<file path="src/rtl/judge_hp.sv">
// Round judge and HP tracker for the game controller: resolves each answer round and ends the game at HP 0.
// Optional WRONG_PENALTY_EN: a local wrong answer also costs the local player DMG HP.
module judge_hp #(
    parameter int HP_INIT  = 3,
    parameter int HP_W     = 3,
    parameter int DMG      = 1,
    parameter int DRAW_WIN = 4
) (
    input  logic            CLK,
    input  logic            RST_N,
    input  logic [3:0]      STATE,
    input  logic            ANS_DEC,
    input  logic            ANS_OK,
    input  logic            OPP_VALID,
    output logic [1:0]      JUDG_OUT,
    output logic            WRONG_OUT,
    output logic [1:0]      HP_OUT,
    output logic [HP_W-1:0] HP_SELF,
    output logic [HP_W-1:0] HP_OPP
);

    localparam logic [3:0] ST_READY = 4'b0010;
    localparam logic [3:0] ST_INPUT = 4'b0100;
    localparam logic [3:0] ST_WRONG = 4'b0111;

    localparam int              CNT_W     = $clog2(DRAW_WIN + 1);
    localparam logic [CNT_W-1:0] CNT_LAST  = CNT_W'(DRAW_WIN - 1);
    localparam logic [HP_W-1:0]  HP_RELOAD = HP_W'(HP_INIT);

    typedef enum logic [2:0] {
        FSM_IDLE,
        FSM_ARMED,
        FSM_WAIT_L,
        FSM_WAIT_O,
        FSM_RESULT,
        FSM_WRONGH
    } fsm_t;

    fsm_t             fsm, fsm_nxt;
    logic [CNT_W-1:0] cnt, cnt_nxt;
    logic [1:0]       judg_nxt;
    logic             wrong_nxt;
    logic [1:0]       hp_out_nxt;
    logic [HP_W-1:0]  hp_self_nxt, hp_opp_nxt;
    logic [HP_W-1:0]  self_dec, opp_dec;
    logic             in_input, ans_good;

    // Damage never wraps below zero.
    function automatic logic [HP_W-1:0] sat_dmg(input logic [HP_W-1:0] hp);
        if (int'(hp) > DMG)
            return hp - HP_W'(DMG);
        else
            return '0;
    endfunction

    assign in_input = (STATE == ST_INPUT);
    assign ans_good = ANS_DEC & ANS_OK;
    assign self_dec = sat_dmg(HP_SELF);
    assign opp_dec  = sat_dmg(HP_OPP);

    always_ff @(posedge CLK or negedge RST_N) begin
        if (!RST_N) begin
            fsm       <= FSM_IDLE;
            cnt       <= '0;
            JUDG_OUT  <= 2'b00;
            WRONG_OUT <= 1'b0;
            HP_OUT    <= 2'b00;
            HP_SELF   <= HP_RELOAD;
            HP_OPP    <= HP_RELOAD;
        end else begin
            fsm       <= fsm_nxt;
            cnt       <= cnt_nxt;
            JUDG_OUT  <= judg_nxt;
            WRONG_OUT <= wrong_nxt;
            HP_OUT    <= hp_out_nxt;
            HP_SELF   <= hp_self_nxt;
            HP_OPP    <= hp_opp_nxt;
        end
    end

    always_comb begin
        fsm_nxt     = fsm;
        cnt_nxt     = cnt;
        judg_nxt    = JUDG_OUT;
        wrong_nxt   = WRONG_OUT;
        hp_out_nxt  = HP_OUT;
        hp_self_nxt = HP_SELF;
        hp_opp_nxt  = HP_OPP;

        // A finished game is wiped when the controller returns to READY.
        if (STATE == ST_READY && HP_OUT != 2'b00) begin
            hp_out_nxt  = 2'b00;
            hp_self_nxt = HP_RELOAD;
            hp_opp_nxt  = HP_RELOAD;
        end

        case (fsm)
            FSM_IDLE: begin
                if (in_input)
                    fsm_nxt = FSM_ARMED;
            end
            FSM_ARMED: begin
                if (!in_input) begin
                    fsm_nxt = FSM_IDLE;
                end else if (ans_good && OPP_VALID) begin
                    fsm_nxt  = FSM_RESULT;
                    judg_nxt = 2'b11;
                end else if (ans_good) begin
                    fsm_nxt = FSM_WAIT_L;
                    cnt_nxt = '0;
                end else if (OPP_VALID) begin
                    fsm_nxt = FSM_WAIT_O;
                    cnt_nxt = '0;
                end else if (ANS_DEC) begin
                    fsm_nxt   = FSM_WRONGH;
                    wrong_nxt = 1'b1;
`ifdef WRONG_PENALTY_EN
                    hp_self_nxt = self_dec;
                    if (self_dec == '0 && HP_OUT == 2'b00)
                        hp_out_nxt = 2'b10;
`endif
                end
            end
            FSM_WAIT_L: begin
                if (!in_input) begin
                    fsm_nxt = FSM_IDLE;
                end else if (OPP_VALID) begin
                    fsm_nxt  = FSM_RESULT;
                    judg_nxt = 2'b11;
                end else if (cnt == CNT_LAST) begin
                    fsm_nxt    = FSM_RESULT;
                    judg_nxt   = 2'b01;
                    hp_opp_nxt = opp_dec;
                    if (opp_dec == '0 && HP_OUT == 2'b00)
                        hp_out_nxt = 2'b01;
                end else begin
                    cnt_nxt = cnt + 1'b1;
                end
            end
            FSM_WAIT_O: begin
                if (!in_input) begin
                    fsm_nxt = FSM_IDLE;
                end else if (ans_good) begin
                    fsm_nxt  = FSM_RESULT;
                    judg_nxt = 2'b11;
                end else if (cnt == CNT_LAST) begin
                    fsm_nxt     = FSM_RESULT;
                    judg_nxt    = 2'b10;
                    hp_self_nxt = self_dec;
                    if (self_dec == '0 && HP_OUT == 2'b00)
                        hp_out_nxt = 2'b10;
                end else begin
                    cnt_nxt = cnt + 1'b1;
                end
            end
            FSM_RESULT: begin
                if (!in_input) begin
                    fsm_nxt  = FSM_IDLE;
                    judg_nxt = 2'b00;
                end
            end
            FSM_WRONGH: begin
                if (STATE == ST_WRONG) begin
                    fsm_nxt   = FSM_IDLE;
                    wrong_nxt = 1'b0;
                end
            end
            default: fsm_nxt = FSM_IDLE;
        endcase
    end

endmodule
</file>
<file path="config.mk">
export PLATFORM = asap7
export DESIGN_NAME = judge_hp
export DESIGN_NICKNAME = d
export VERILOG_FILES = /design/src/rtl/judge_hp.sv
export SDC_FILE = /design/constraint.sdc
export NUM_CORES = 1
export LEC_CHECK = 0
export BUFFER_PORTS_ARGS = -buffer_cell BUFx2_ASAP7_75t_R
export CORE_ASPECT_RATIO = 0.75
export CORE_MARGIN = 1.2
export CORE_UTILIZATION = 42
export CORNER = TC
export CTS_BUF_LIST = BUFx4_ASAP7_75t_R BUFx8_ASAP7_75t_R BUFx16f_ASAP7_75t_R
export CTS_CLUSTER_SIZE = 25
export DETAILED_ROUTE_END_ITERATION = 8
export SYNTH_ARGS = -nofsm -noshare
export SYNTH_HDL_FRONTEND = slang
export SYNTH_SLANG_ARGS = --single-unit
</file>
<file path="constraint.sdc">
# times in ps, capacitances in fF
create_clock -name CLK -period 750 [get_ports CLK]
set_input_delay 150 -clock CLK [delete_from_list [all_inputs] [get_ports CLK]]
set_output_delay 150 -clock CLK [all_outputs]
set_load 5 [all_outputs]
</file>
Word level (Yosys, flattened, before mapping)
Index checks and enable logic that the tools add are counted.

Flip-flop bits (word level): 17. Input port bits: 9.

Add/sub/neg operators: 3. Magnitude comparators: 2. Equality and inequality tests: 26. Mux-type cells: 63. Bitwise logic cells: 1. Reductions and logical operators: 16.

Operators by type and width (number): 3-bit 2-to-1 mux (34); 2-bit 2-to-1 mux (18); 2-bit inequality test, second input constant (13); 3-bit case mux with 6 select lines (1); 8-bit AND reduction (2); 3-bit by 2-bit == test with 1-bit output, second input constant (3); 3-bit logical NOT (3); 3-bit inequality test, second input constant (3); 3-bit case mux with 3 select lines (1); 4-bit by 3-bit == test with 1-bit output, second input constant (2); 2-bit case mux with 4 select lines (1); 7-bit AND reduction (1); 3-bit == test, second input constant (2); 3-bit by 1-bit > comparator with 1-bit output, second input constant (2); 1-bit 2-to-1 mux (6); 6-bit inequality test, second input constant (1); 3-bit by 1-bit subtractor with 3-bit output, second input constant (2); 4-bit by 2-bit == test with 1-bit output, second input constant (1); 1-bit logical AND (4); 2-bit case mux with 2 select lines (1); 4-bit AND reduction (1); 2-bit nonzero test (2); 4-bit nonzero test (1); 3-bit by 1-bit adder with 3-bit output, second input constant (1); other kinds (5) (5).

Logic depth before layout (Yosys ltp)
Gate-level depths: netlist of run 1.

Depth after elaboration: 9. Depth in mapped cells: 8. Depth with buffers taken out: 6.

Worst setup path after synthesis of run 1
No wires, ideal clock.

Path type: input to register. Start point: input port STATE[1]. End point: register HP_OPP[1]. Library setup time: 19.4 ps. Arrival: 309.4 ps. Slack: 421.1 ps. Stages on the path: 6. Path buffers: 1. Cell sequence: INVx1 > AND4x1 > BUFx6f > AND4x1 > AND4x1 > AO211x2.

Word-level cells in the longest chain between the ends: 7. Elaborated cells on any way between the ends: 8.

Ends and longest elaborated chain: start: declaration (line 11) `input logic [3:0] STATE,`; 4-bit by 2-bit == test with 1-bit output (line 91) `if (STATE == ST_READY && HP_OUT != 2'b00) begin`; 1-bit logical AND (line 91); 3-bit 2-to-1 mux (line 91); 3-bit 2-to-1 mux (line 130) `end else if (cnt == CNT_LAST) begin`; 3-bit 2-to-1 mux (line 127) `end else if (OPP_VALID) begin`; 3-bit 2-to-1 mux (line 125) `if (!in_input) begin`; 3-bit 2-to-1 mux (*) (line 97) `case (fsm)`; via hp_opp_nxt[1] (line 44) `logic [HP_W-1:0] hp_self_nxt, hp_opp_nxt;`; end signal: assignment (line 77) `HP_OPP <= hp_opp_nxt;`; end: declaration (line 19) `output logic [HP_W-1:0] HP_OPP`.

The timed path passes the listed nets; every way through them passes the cells marked *. A chain may end at the register's enable or synchronous reset.

Worst setup path after layout of run 1
Start point: register HP_SELF[2]. End point: output port HP_SELF[2].

RTL lines: start: declaration (line 18) `output logic [HP_W-1:0] HP_SELF,`; start signal: assignment (line 76) `HP_SELF <= hp_self_nxt;`.

No word-level cell between the ends.

==> results.ini, run 1 <==
[synth]
async_flop_share_pct=100
synthDistinctLibCells=26
synthCells=131
ys.flop_type=DFFASRHQNx1
synth.avg_cell_area_sq_um=0.129
ys_seq_area_share_pct=38.2
yosys_warnings=1
netlist_area_sq_um=16.9
ys_ff_latch=17

[drt]
drt_first_iter_violations=52
antenna_left=0
wirelength_um=342
dr.pass1.iters=3
post-route-drc-count=0
wl_per_cell_um=1.68
vias=1350
post_drt_via_cell_ratio=6.62

[floorplanning]
fp.coreArea_sq_um=37.1
die_h_um=7.89
start_util_pct=45.4
die_area_sq_um=76.6
die_width_um=9.71
rows=19
io_pins=20

[cts]
clock-sinks=17
clockBufferDepth=2
cts_setup_buffers=0
cts_buffers=3
h-tree-depth=1
worstSkewPairLatency_ps=51
clk_pin_slew_ps=20
cts_tree=built
cts_resized=0
cts_hold_buf=0
cts-root-buf=BUFx4

[layout]
area_growth_pct=17.9
drive_above_1_share_pct=29.5
layout_common_cells=INVx1, BUFx2, DFFASRHQNx1, TIEHIx1, AO21x1
nNetsFinal=176
diodes=0
final_util_pct=53.5

[critical_path]
reg2regPathDepth=5
worstReg2RegStart=fsm[1]
ff2ff_setup_slack_ps=466
cp_data_arrival_time_ps=179
r2r-end=HP_OPP[1]
crit_required_ps=600
startpoint_type=flip-flop
cp_max_fo=4
worst_setup_path_end_kind=output pin
crit_type=reg2out

[worst_hold_path]
hold_depth=1
hp-class=reg2reg
min_to=WRONG_OUT
hp-start=WRONG_OUT

[power_and_ir_drop]
powerDensity_mw_per_mm2=4250
p_leak_uw=0.0153
vdd_drop_max_uv=1180
power_uw=84.4

[global_route]
grt_pass1_vias=1247
grt_max_degree=18
globalRouteTotalUtil_pct=5.57
grt_overflow_total=0
grt_pass1_wl_um=554

[place]
post-dp-hpwl_um=263
place_congestion=0.516
port_buffers=19

[job]
cap_violations=0

[sta]
slew-limit-headroom_pct=71.1
finalHoldViolations=0
finalCritPeriodShare_pct=43.8
report.final.slew_viol_count=0
setup_tns_ps=0
post-route-min-period_ps=329
finClkSkew_ps=2.82
clock.fmax_mhz=3040
setup_viol=0
rsz0062_at_grt=false
worstMarginPinSlew_ps=92.6
hold_slack_ps=56.7

[outcome]
status=complete, no violations

## registers in the layout, summed over array words and instances, names as in the netlist
signal and flops:
HP_OPP 3, HP_OUT 2, HP_SELF 3, fsm 3, cnt 3, WRONG_OUT 1
JUDG_OUT 2
## area by class of cell
cell class / count / area [sq um]
timing repair buffer: 19 / 1.39
inverter: 22 / 1.02
clock buffer: 4 / 0.408
fill: 211 / 17.2
tie: 17 / 0.744
sequential: 17 / 6.44
tap: 38 / 1.11
multi-input combinational: 87 / 8.76
## cell families after synthesis
kind of cell | Yosys count | synth area share [%]
AOI/OAI and AO/OA | 37 | 24.4
xor gates and xnor gates | 1 | 0.952
adders and majority gates | 1 | 0.779
buffers and inverters | 26 | 9.52
DFF | 17 | 38.2
other | 1 | 0.260
and+or+nand+nor | 48 | 25.9
## critical path, stage by stage (launching register included)
cell and delay (ps):
DFFASRHQNx1 76, INVx1 20, BUFx2 31
## power breakdown
group          total, uW  internal [uW]  switching (uW)  leakage (uW)
Clock               18.0           9.59            8.38      0.000477
Sequential          33.9           27.0            6.89       0.00295
Combinational       32.6           15.4            17.2        0.0118
## cell usage after synthesis (2+ instances only)
library cell  instances  area, sq um
AOI21x1               5        0.583
OAI21x1               5        0.583
NOR2x1                4        0.350
AO32x1                5        0.583
OR3x1                 7        0.612
OA211x2               4        0.467
INVx2                 2        0.117
AO21x1               12         1.05
OR4x1                 2        0.204
OA21x2                3        0.306
NAND2x1               8        0.700
AND3x1                6        0.525
OR2x2                 2        0.175
BUFx6f                4        0.583
DFFASRHQNx1          17         6.44
AND4x1                7        0.714
AND2x2               11        0.962
INVx1                19        0.831
## layer usage
metal / up-vias / wire (um) / part of all wire, % / track usage, %
M7: - / 0 / 0 / 0
M3: 88 / 159 / 46 / 11.1
M5: 0 / 15 / 4.4 / 1.62
M2: 736 / 130 / 38 / 11.9
M6: 0 / 0 / 0 / 0
M1: 507 / - / - / -
M4: 19 / 35 / 10 / 2.49
## metrics by stage
stage	cell area, sq um	cells	setup slack, ps
CTS	19.9	204	420
floorplan	17.6	147	421
finish	19.9	204	421
global placement	19.5	200	378
global route	19.9	204	415
detailed placement	19.5	200	374
## worst max-delay path by stage
stage | from | slack, ps | endpoint | cells past startpoint
2_1_floorplan | STATE[1] | 421 | HP_OPP[1] | 6
3_3_place_gp | STATE[1] | 378 | HP_SELF[1] | 7
3_5_place_dp | STATE[3] | 374 | HP_SELF[1] | 7
4_1_cts | HP_SELF[2] | 420 | HP_SELF[2] | 2
5_1_grt | HP_SELF[2] | 415 | HP_SELF[2] | 2
6_report | HP_SELF[2] | 421 | HP_SELF[2] | 2
(Power assumes the default switching activity.)
==> inputs of run 2 (changes only) <==
--- a/config.mk
+++ b/config.mk
@@ -13,6 +13,7 @@
 export CTS_BUF_LIST = BUFx4_ASAP7_75t_R BUFx8_ASAP7_75t_R BUFx16f_ASAP7_75t_R
 export CTS_CLUSTER_SIZE = 25
 export DETAILED_ROUTE_END_ITERATION = 8
+export PLACE_DENSITY = 0.66
 export SYNTH_ARGS = -nofsm -noshare
 export SYNTH_HDL_FRONTEND = slang
 export SYNTH_SLANG_ARGS = --single-unit
==> constraint.sdc (replaced) <==
# times in ps, capacitances in fF
create_clock -name CLK -period 270 [get_ports CLK]
set_input_delay 54 -clock CLK [delete_from_list [all_inputs] [get_ports CLK]]
set_output_delay 54 -clock CLK [all_outputs]
set_load 5 [all_outputs]
==> run 2 against run 1 <==
- first-iteration DRC count fell by 37%
- count of clock-buffer cells in the layout stayed put
- combinational power rose to 3.2 times the previous value
- critical path type is now reg2reg
- largest cell class unchanged
==> results.ini, run 2 (synthesis gave the netlist of run 1 again) <==
[critical_path]
startpoint_type=flip-flop
slowest_stage=DFFASRHQNx1
crit_type=reg2reg
critPathLaunch=fsm[2]
reg2regPathDepth=6
crit_required_ps=318
worst_setup_path_end_kind=flip-flop
r2r-end=fsm[0]
critPathCapture=fsm[0]
cpPeakStageDelay_ps=85
cp_common_cell=OR3x1
cp_data_arrival_time_ps=308
worstReg2RegStart=fsm[2]
cp_max_fo=8
ff2ff_setup_slack_ps=9
crit_chain=AND2x2 -> NAND2x1 -> OR3x1 -> NOR2x1 -> OR3x1 -> AO32x1

[sta]
rsz0062_at_grt=false
post-route-min-period_ps=261
worstMarginPinSlew_ps=81.3
setup_tns_ps=0
report.final.slew_viol_count=0
clock.fmax_mhz=3840
slew-limit-headroom_pct=74.6
finalCritPeriodShare_pct=96.5
finalHoldViolations=0
finClkSkew_ps=2.47
setup_viol=0

[power_and_ir_drop]
p_leak_uw=0.0162
powerDensity_mw_per_mm2=11800
vdd_drop_max_uv=2700

[drt]
wl_m3_um=151
vias=1305
wirelength_um=324
drt_first_iter_violations=33
route.m4.wl_um=32
wl_m2_um=126
post_drt_via_cell_ratio=6.21
post-route-drc-count=0
antenna_left=0
wl_per_cell_um=1.54
dr.pass1.iters=3

[layout]
nFillCells=208
final-seq-area_sq_um=6.44
nNetsFinal=182
layout_common_cells=INVx1, BUFx2, DFFASRHQNx1, TIEHIx1, AO21x1
area_growth_pct=21.0
multi_input_area_sq_um=8.76
diodes=0
finalNonFillerCells=210
drive_above_1_share_pct=32.0

[global_route]
globalRouteTotalUtil_pct=5.63
grt_pass1_wl_um=564
grt_max_degree=18
m2_usage_pct=12.7
grt_pass1_vias=1254
use_m3_pct=11.2
m4_usage_pct=2.02
grt_overflow_total=0
grt-busiest-layer=M2

[cts]
clk_pin_slew_ps=20
cts_resized=0
cts_hold_buf=0
worstSkewPairLatency_ps=51
cts-root-buf=BUFx4
clock-sinks=17
cts_buffers=3
cts_tree=built
clockBufferDepth=2
h-tree-depth=1
cts_setup_buffers=0

[floorplanning]
start_util_pct=45.4
fp.coreArea_sq_um=37.1
die_width_um=9.71
io_pins=20
die_h_um=7.89
rows=19
die_area_sq_um=76.6

[place]
place_congestion=0.553
post-dp-hpwl_um=264
port_buffers=19
placed_cells=206

[job]
cap_violations=0

[worst_hold_path]
hp-class=in2async

[outcome]
status=complete, no violations

-- run 2: metal layers --
metal  up-vias  share of wire (%)
M3          85                 47
M5           0                4.0
M2         687                 39
M7           -                  0
M4          14                9.9
M6           0                  0
M1         519                  -
-- run 2: cell type report --
class	count	area share (%)
flip-flops and latches	17	31.6
clock buffers	4	2.00
inverters	22	5.00
repair buffers	25	9.36
well taps	38	5.43
multi-input cells	87	43.0
tie cells	17	3.65
-- run 2: power by group --
group / switching, uW / internal, uW / leakage (uW)
logic: 54.9 / 48.8 / 0.0128
clock network: 23.2 / 26.6 / 0.000477
registers: 12.2 / 75.0 / 0.00295
total: 90.4 / 150 / 0.0162
-- run 2: worst max-delay path, delay by kind of cell (launching register included) --
family	cells	cell delay, ps
AND/OR/NAND/NOR	5	142
AO/OA/AOI/OAI	1	30
flip-flops	1	85
-- run 2: worst min-delay path by stage --
stage	startpoint	to	slack [ps]	depth (start not counted)
floorplan	RST_N	HP_OPP[0]	27	0
global placement	WRONG_OUT	WRONG_OUT	57	1
detailed placement	WRONG_OUT	WRONG_OUT	59	1
CTS	RST_N	HP_OUT[0]	11	1
global route	RST_N	HP_OUT[0]	9	1
finish	RST_N	HP_OUT[0]	8	1
-- run 2: stage by stage --
step | cell area [sq um] | power [uW] | utilization [%] | worst slack (ps) | hold slack, ps
after global routing | 20.4 | 251 | 54.9 | 1.60 | 9.43
after global placement | 20.0 | 192 | 53.8 | 11.7 | 57.2
after CTS | 20.4 | 241 | 54.9 | 11.7 | 10.8
after detailed placement | 20.0 | 192 | 53.8 | 8.93 | 58.7
after floorplan | 17.6 | 175 | - | 16.0 | 27.3
final | 20.4 | 241 | 54.9 | 9.37 | 8.34
==> inputs of run 3 (changes only) <==
--- a/config.mk
+++ b/config.mk
@@ -13,7 +13,8 @@
 export CTS_BUF_LIST = BUFx4_ASAP7_75t_R BUFx8_ASAP7_75t_R BUFx16f_ASAP7_75t_R
 export CTS_CLUSTER_SIZE = 25
 export DETAILED_ROUTE_END_ITERATION = 8
-export PLACE_DENSITY = 0.66
+export PLACE_DENSITY_LB_ADDON = 0.08
+export REMOVE_ABC_BUFFERS = 1
 export SYNTH_ARGS = -nofsm -noshare
 export SYNTH_HDL_FRONTEND = slang
 export SYNTH_SLANG_ARGS = --single-unit
==> constraint.sdc (replaced) <==
# times in ps, capacitances in fF
create_clock -name CLK -period 270 [get_ports CLK]
set_input_delay 54 -clock CLK [delete_from_list [all_inputs] [get_ports CLK]]
set_output_delay 54 -clock CLK [all_outputs]
set_load 10 [all_outputs]
==> run 3 against run 2 <==
- clock skew up 0.27 ps
- maximum frequency down 0.64%
- critical path type unchanged
- sequential power about the same
- via count up 1.5%
- highest routed layer unchanged
- combinational power up 7%
- wire length down 0.31%
- register-to-register slack worse by 2 ps
- count of clock-buffer cells in the layout down 1
- clock power down 12%
- die area unchanged
- sequential share of layout area down 0.38 points
==> results.ini, run 3 (synthesis gave the netlist of run 1 again) <==
[floorplanning]
die_h_um=7.89
rows=19
fp.coreArea_sq_um=37.1
start_util_pct=45.4
die_width_um=9.71
io_pins=20
die_area_sq_um=76.6

[drt]
vias=1325
dr.pass1.iters=4
wl_m2_um=123
wl_per_cell_um=1.52
drt_first_iter_violations=22
routed.top_layer=M5
antenna_left=0
post_drt_via_cell_ratio=6.25
wirelength_um=323
route.m4.wl_um=25
post-route-drc-count=0
wl_m3_um=158

[global_route]
grt_max_degree=18
grt_overflow_total=0
grt_pass1_vias=1247
globalRouteTotalUtil_pct=5.42
grt_pass1_wl_um=546

[cts]
cts_tree=built
h-tree-depth=1
clockBufferDepth=2
clock-sinks=17
cts_resized=0
cts_buffers=3
cts_setup_buffers=0
worstSkewPairLatency_ps=51
cts_hold_buf=0
clk_pin_slew_ps=20
cts-root-buf=BUFx4

[critical_path]
cp_max_fo=8
slowest_stage=DFFASRHQNx1
cpPeakStageDelay_ps=86
crit_chain=AND2x2 -> NAND2x1 -> OR3x1 -> NOR2x1 -> OR3x1 -> AO32x1
ff2ff_setup_slack_ps=8
startpoint_type=flip-flop
crit_required_ps=316
r2r-end=fsm[0]
worst_setup_path_end_kind=flip-flop
reg2regPathDepth=6
crit_type=reg2reg
cp_common_cell=OR3x1
worstReg2RegStart=fsm[2]
cp_data_arrival_time_ps=308

[sta]
slew-limit-headroom_pct=73.8
finalHoldViolations=0
worstMarginPinSlew_ps=84.0
rsz0062_at_grt=false
finalCritPeriodShare_pct=97.2
fin_ws_ps=7.69
setup_tns_ps=0
setup_viol=0
report.final.slew_viol_count=0
post-route-min-period_ps=262
finClkSkew_ps=2.74
clock.fmax_mhz=3810

[power_and_ir_drop]
powerDensity_mw_per_mm2=11700
vdd_drop_max_uv=2800
power_uw=242
p_leak_uw=0.0168

[place]
place_congestion=0.507
post-dp-hpwl_um=257
place_ws_ps=7.82
port_buffers=19

[layout]
final-seq-area_sq_um=6.44
diodes=0
layout_common_cells=INVx1, BUFx2, DFFASRHQNx1, TIEHIx1, AO21x1
multi_input_area_sq_um=8.76
nNetsFinal=184
nFillCells=209
drive_above_1_share_pct=32.8
area_growth_pct=22.5
final_util_pct=55.6

[outcome]
status=complete, no violations

[job]
cap_violations=0

[worst_hold_path]
hp-class=in2async

## run 3: cell count changes in the layout (fill, tap and decap cells not counted)
cell	previous run	this run
BUFx6f	0	2
INVx2	2	3
BUFx4	4	3
## run 3: critical path: cells and delay by family, from the launching register on
kind | cells | cell delay, ps
AND/OR/NAND/NOR | 5 | 141
flip-flops | 1 | 86
AO/OA/AOI/OAI | 1 | 29
## run 3: worst max-delay path by stage
stage,cells past startpoint,to,slack (ps),startpoint
finish,6,fsm[0],8,fsm[2]
global placement,6,JUDG_OUT[1],12,fsm[2]
detailed placement,6,JUDG_OUT[0],8,fsm[2]
floorplan,6,JUDG_OUT[1],7,fsm[0]
CTS,5,HP_OPP[1],8,fsm[1]
global route,6,fsm[0],2,fsm[2]
## run 3: through the flow
step / cell area, sq um / hold slack, ps / std cells
after floorplan: 17.0 / 27.3 / 143
after global placement: 20.1 / 57.2 / 206
after detailed placement: 20.1 / 57.5 / 206
after CTS: 20.5 / 10.0 / 210
after global routing: 20.6 / 9.41 / 212
final: 20.6 / 8.58 / 212
## run 3: layer usage
| metal | GRT usage [%] | vias up |
|---|---|---|
| M7 | 0 | - |
| M6 | 0 | 0 |
| M5 | 1.45 | 0 |
| M4 | 1.87 | 20 |
| M3 | 11.3 | 85 |
| M2 | 11.6 | 697 |
| M1 | - | 523 |
## run 3: area by class of cell
cell class | instances | area share, %
repair buffers | 27 | 10.7
well taps | 38 | 5.37
multi-input cells | 87 | 42.4
flip-flops and latches | 17 | 31.2
clock inverters | 1 | 0.282
tie cells | 17 | 3.60
clock buffers | 3 | 1.48
inverters | 22 | 4.94
## run 3: report_power, final
group | leakage [uW] | total (uW) | switching, uW | internal [uW]
Combinational | 0.0135 | 111 | 59.2 | 51.7
Sequential | 0.00295 | 87.3 | 12.3 | 75.0
Clock | 0.000409 | 44.1 | 23.1 | 21.1
Total | 0.0168 | 242 | 94.5 | 148
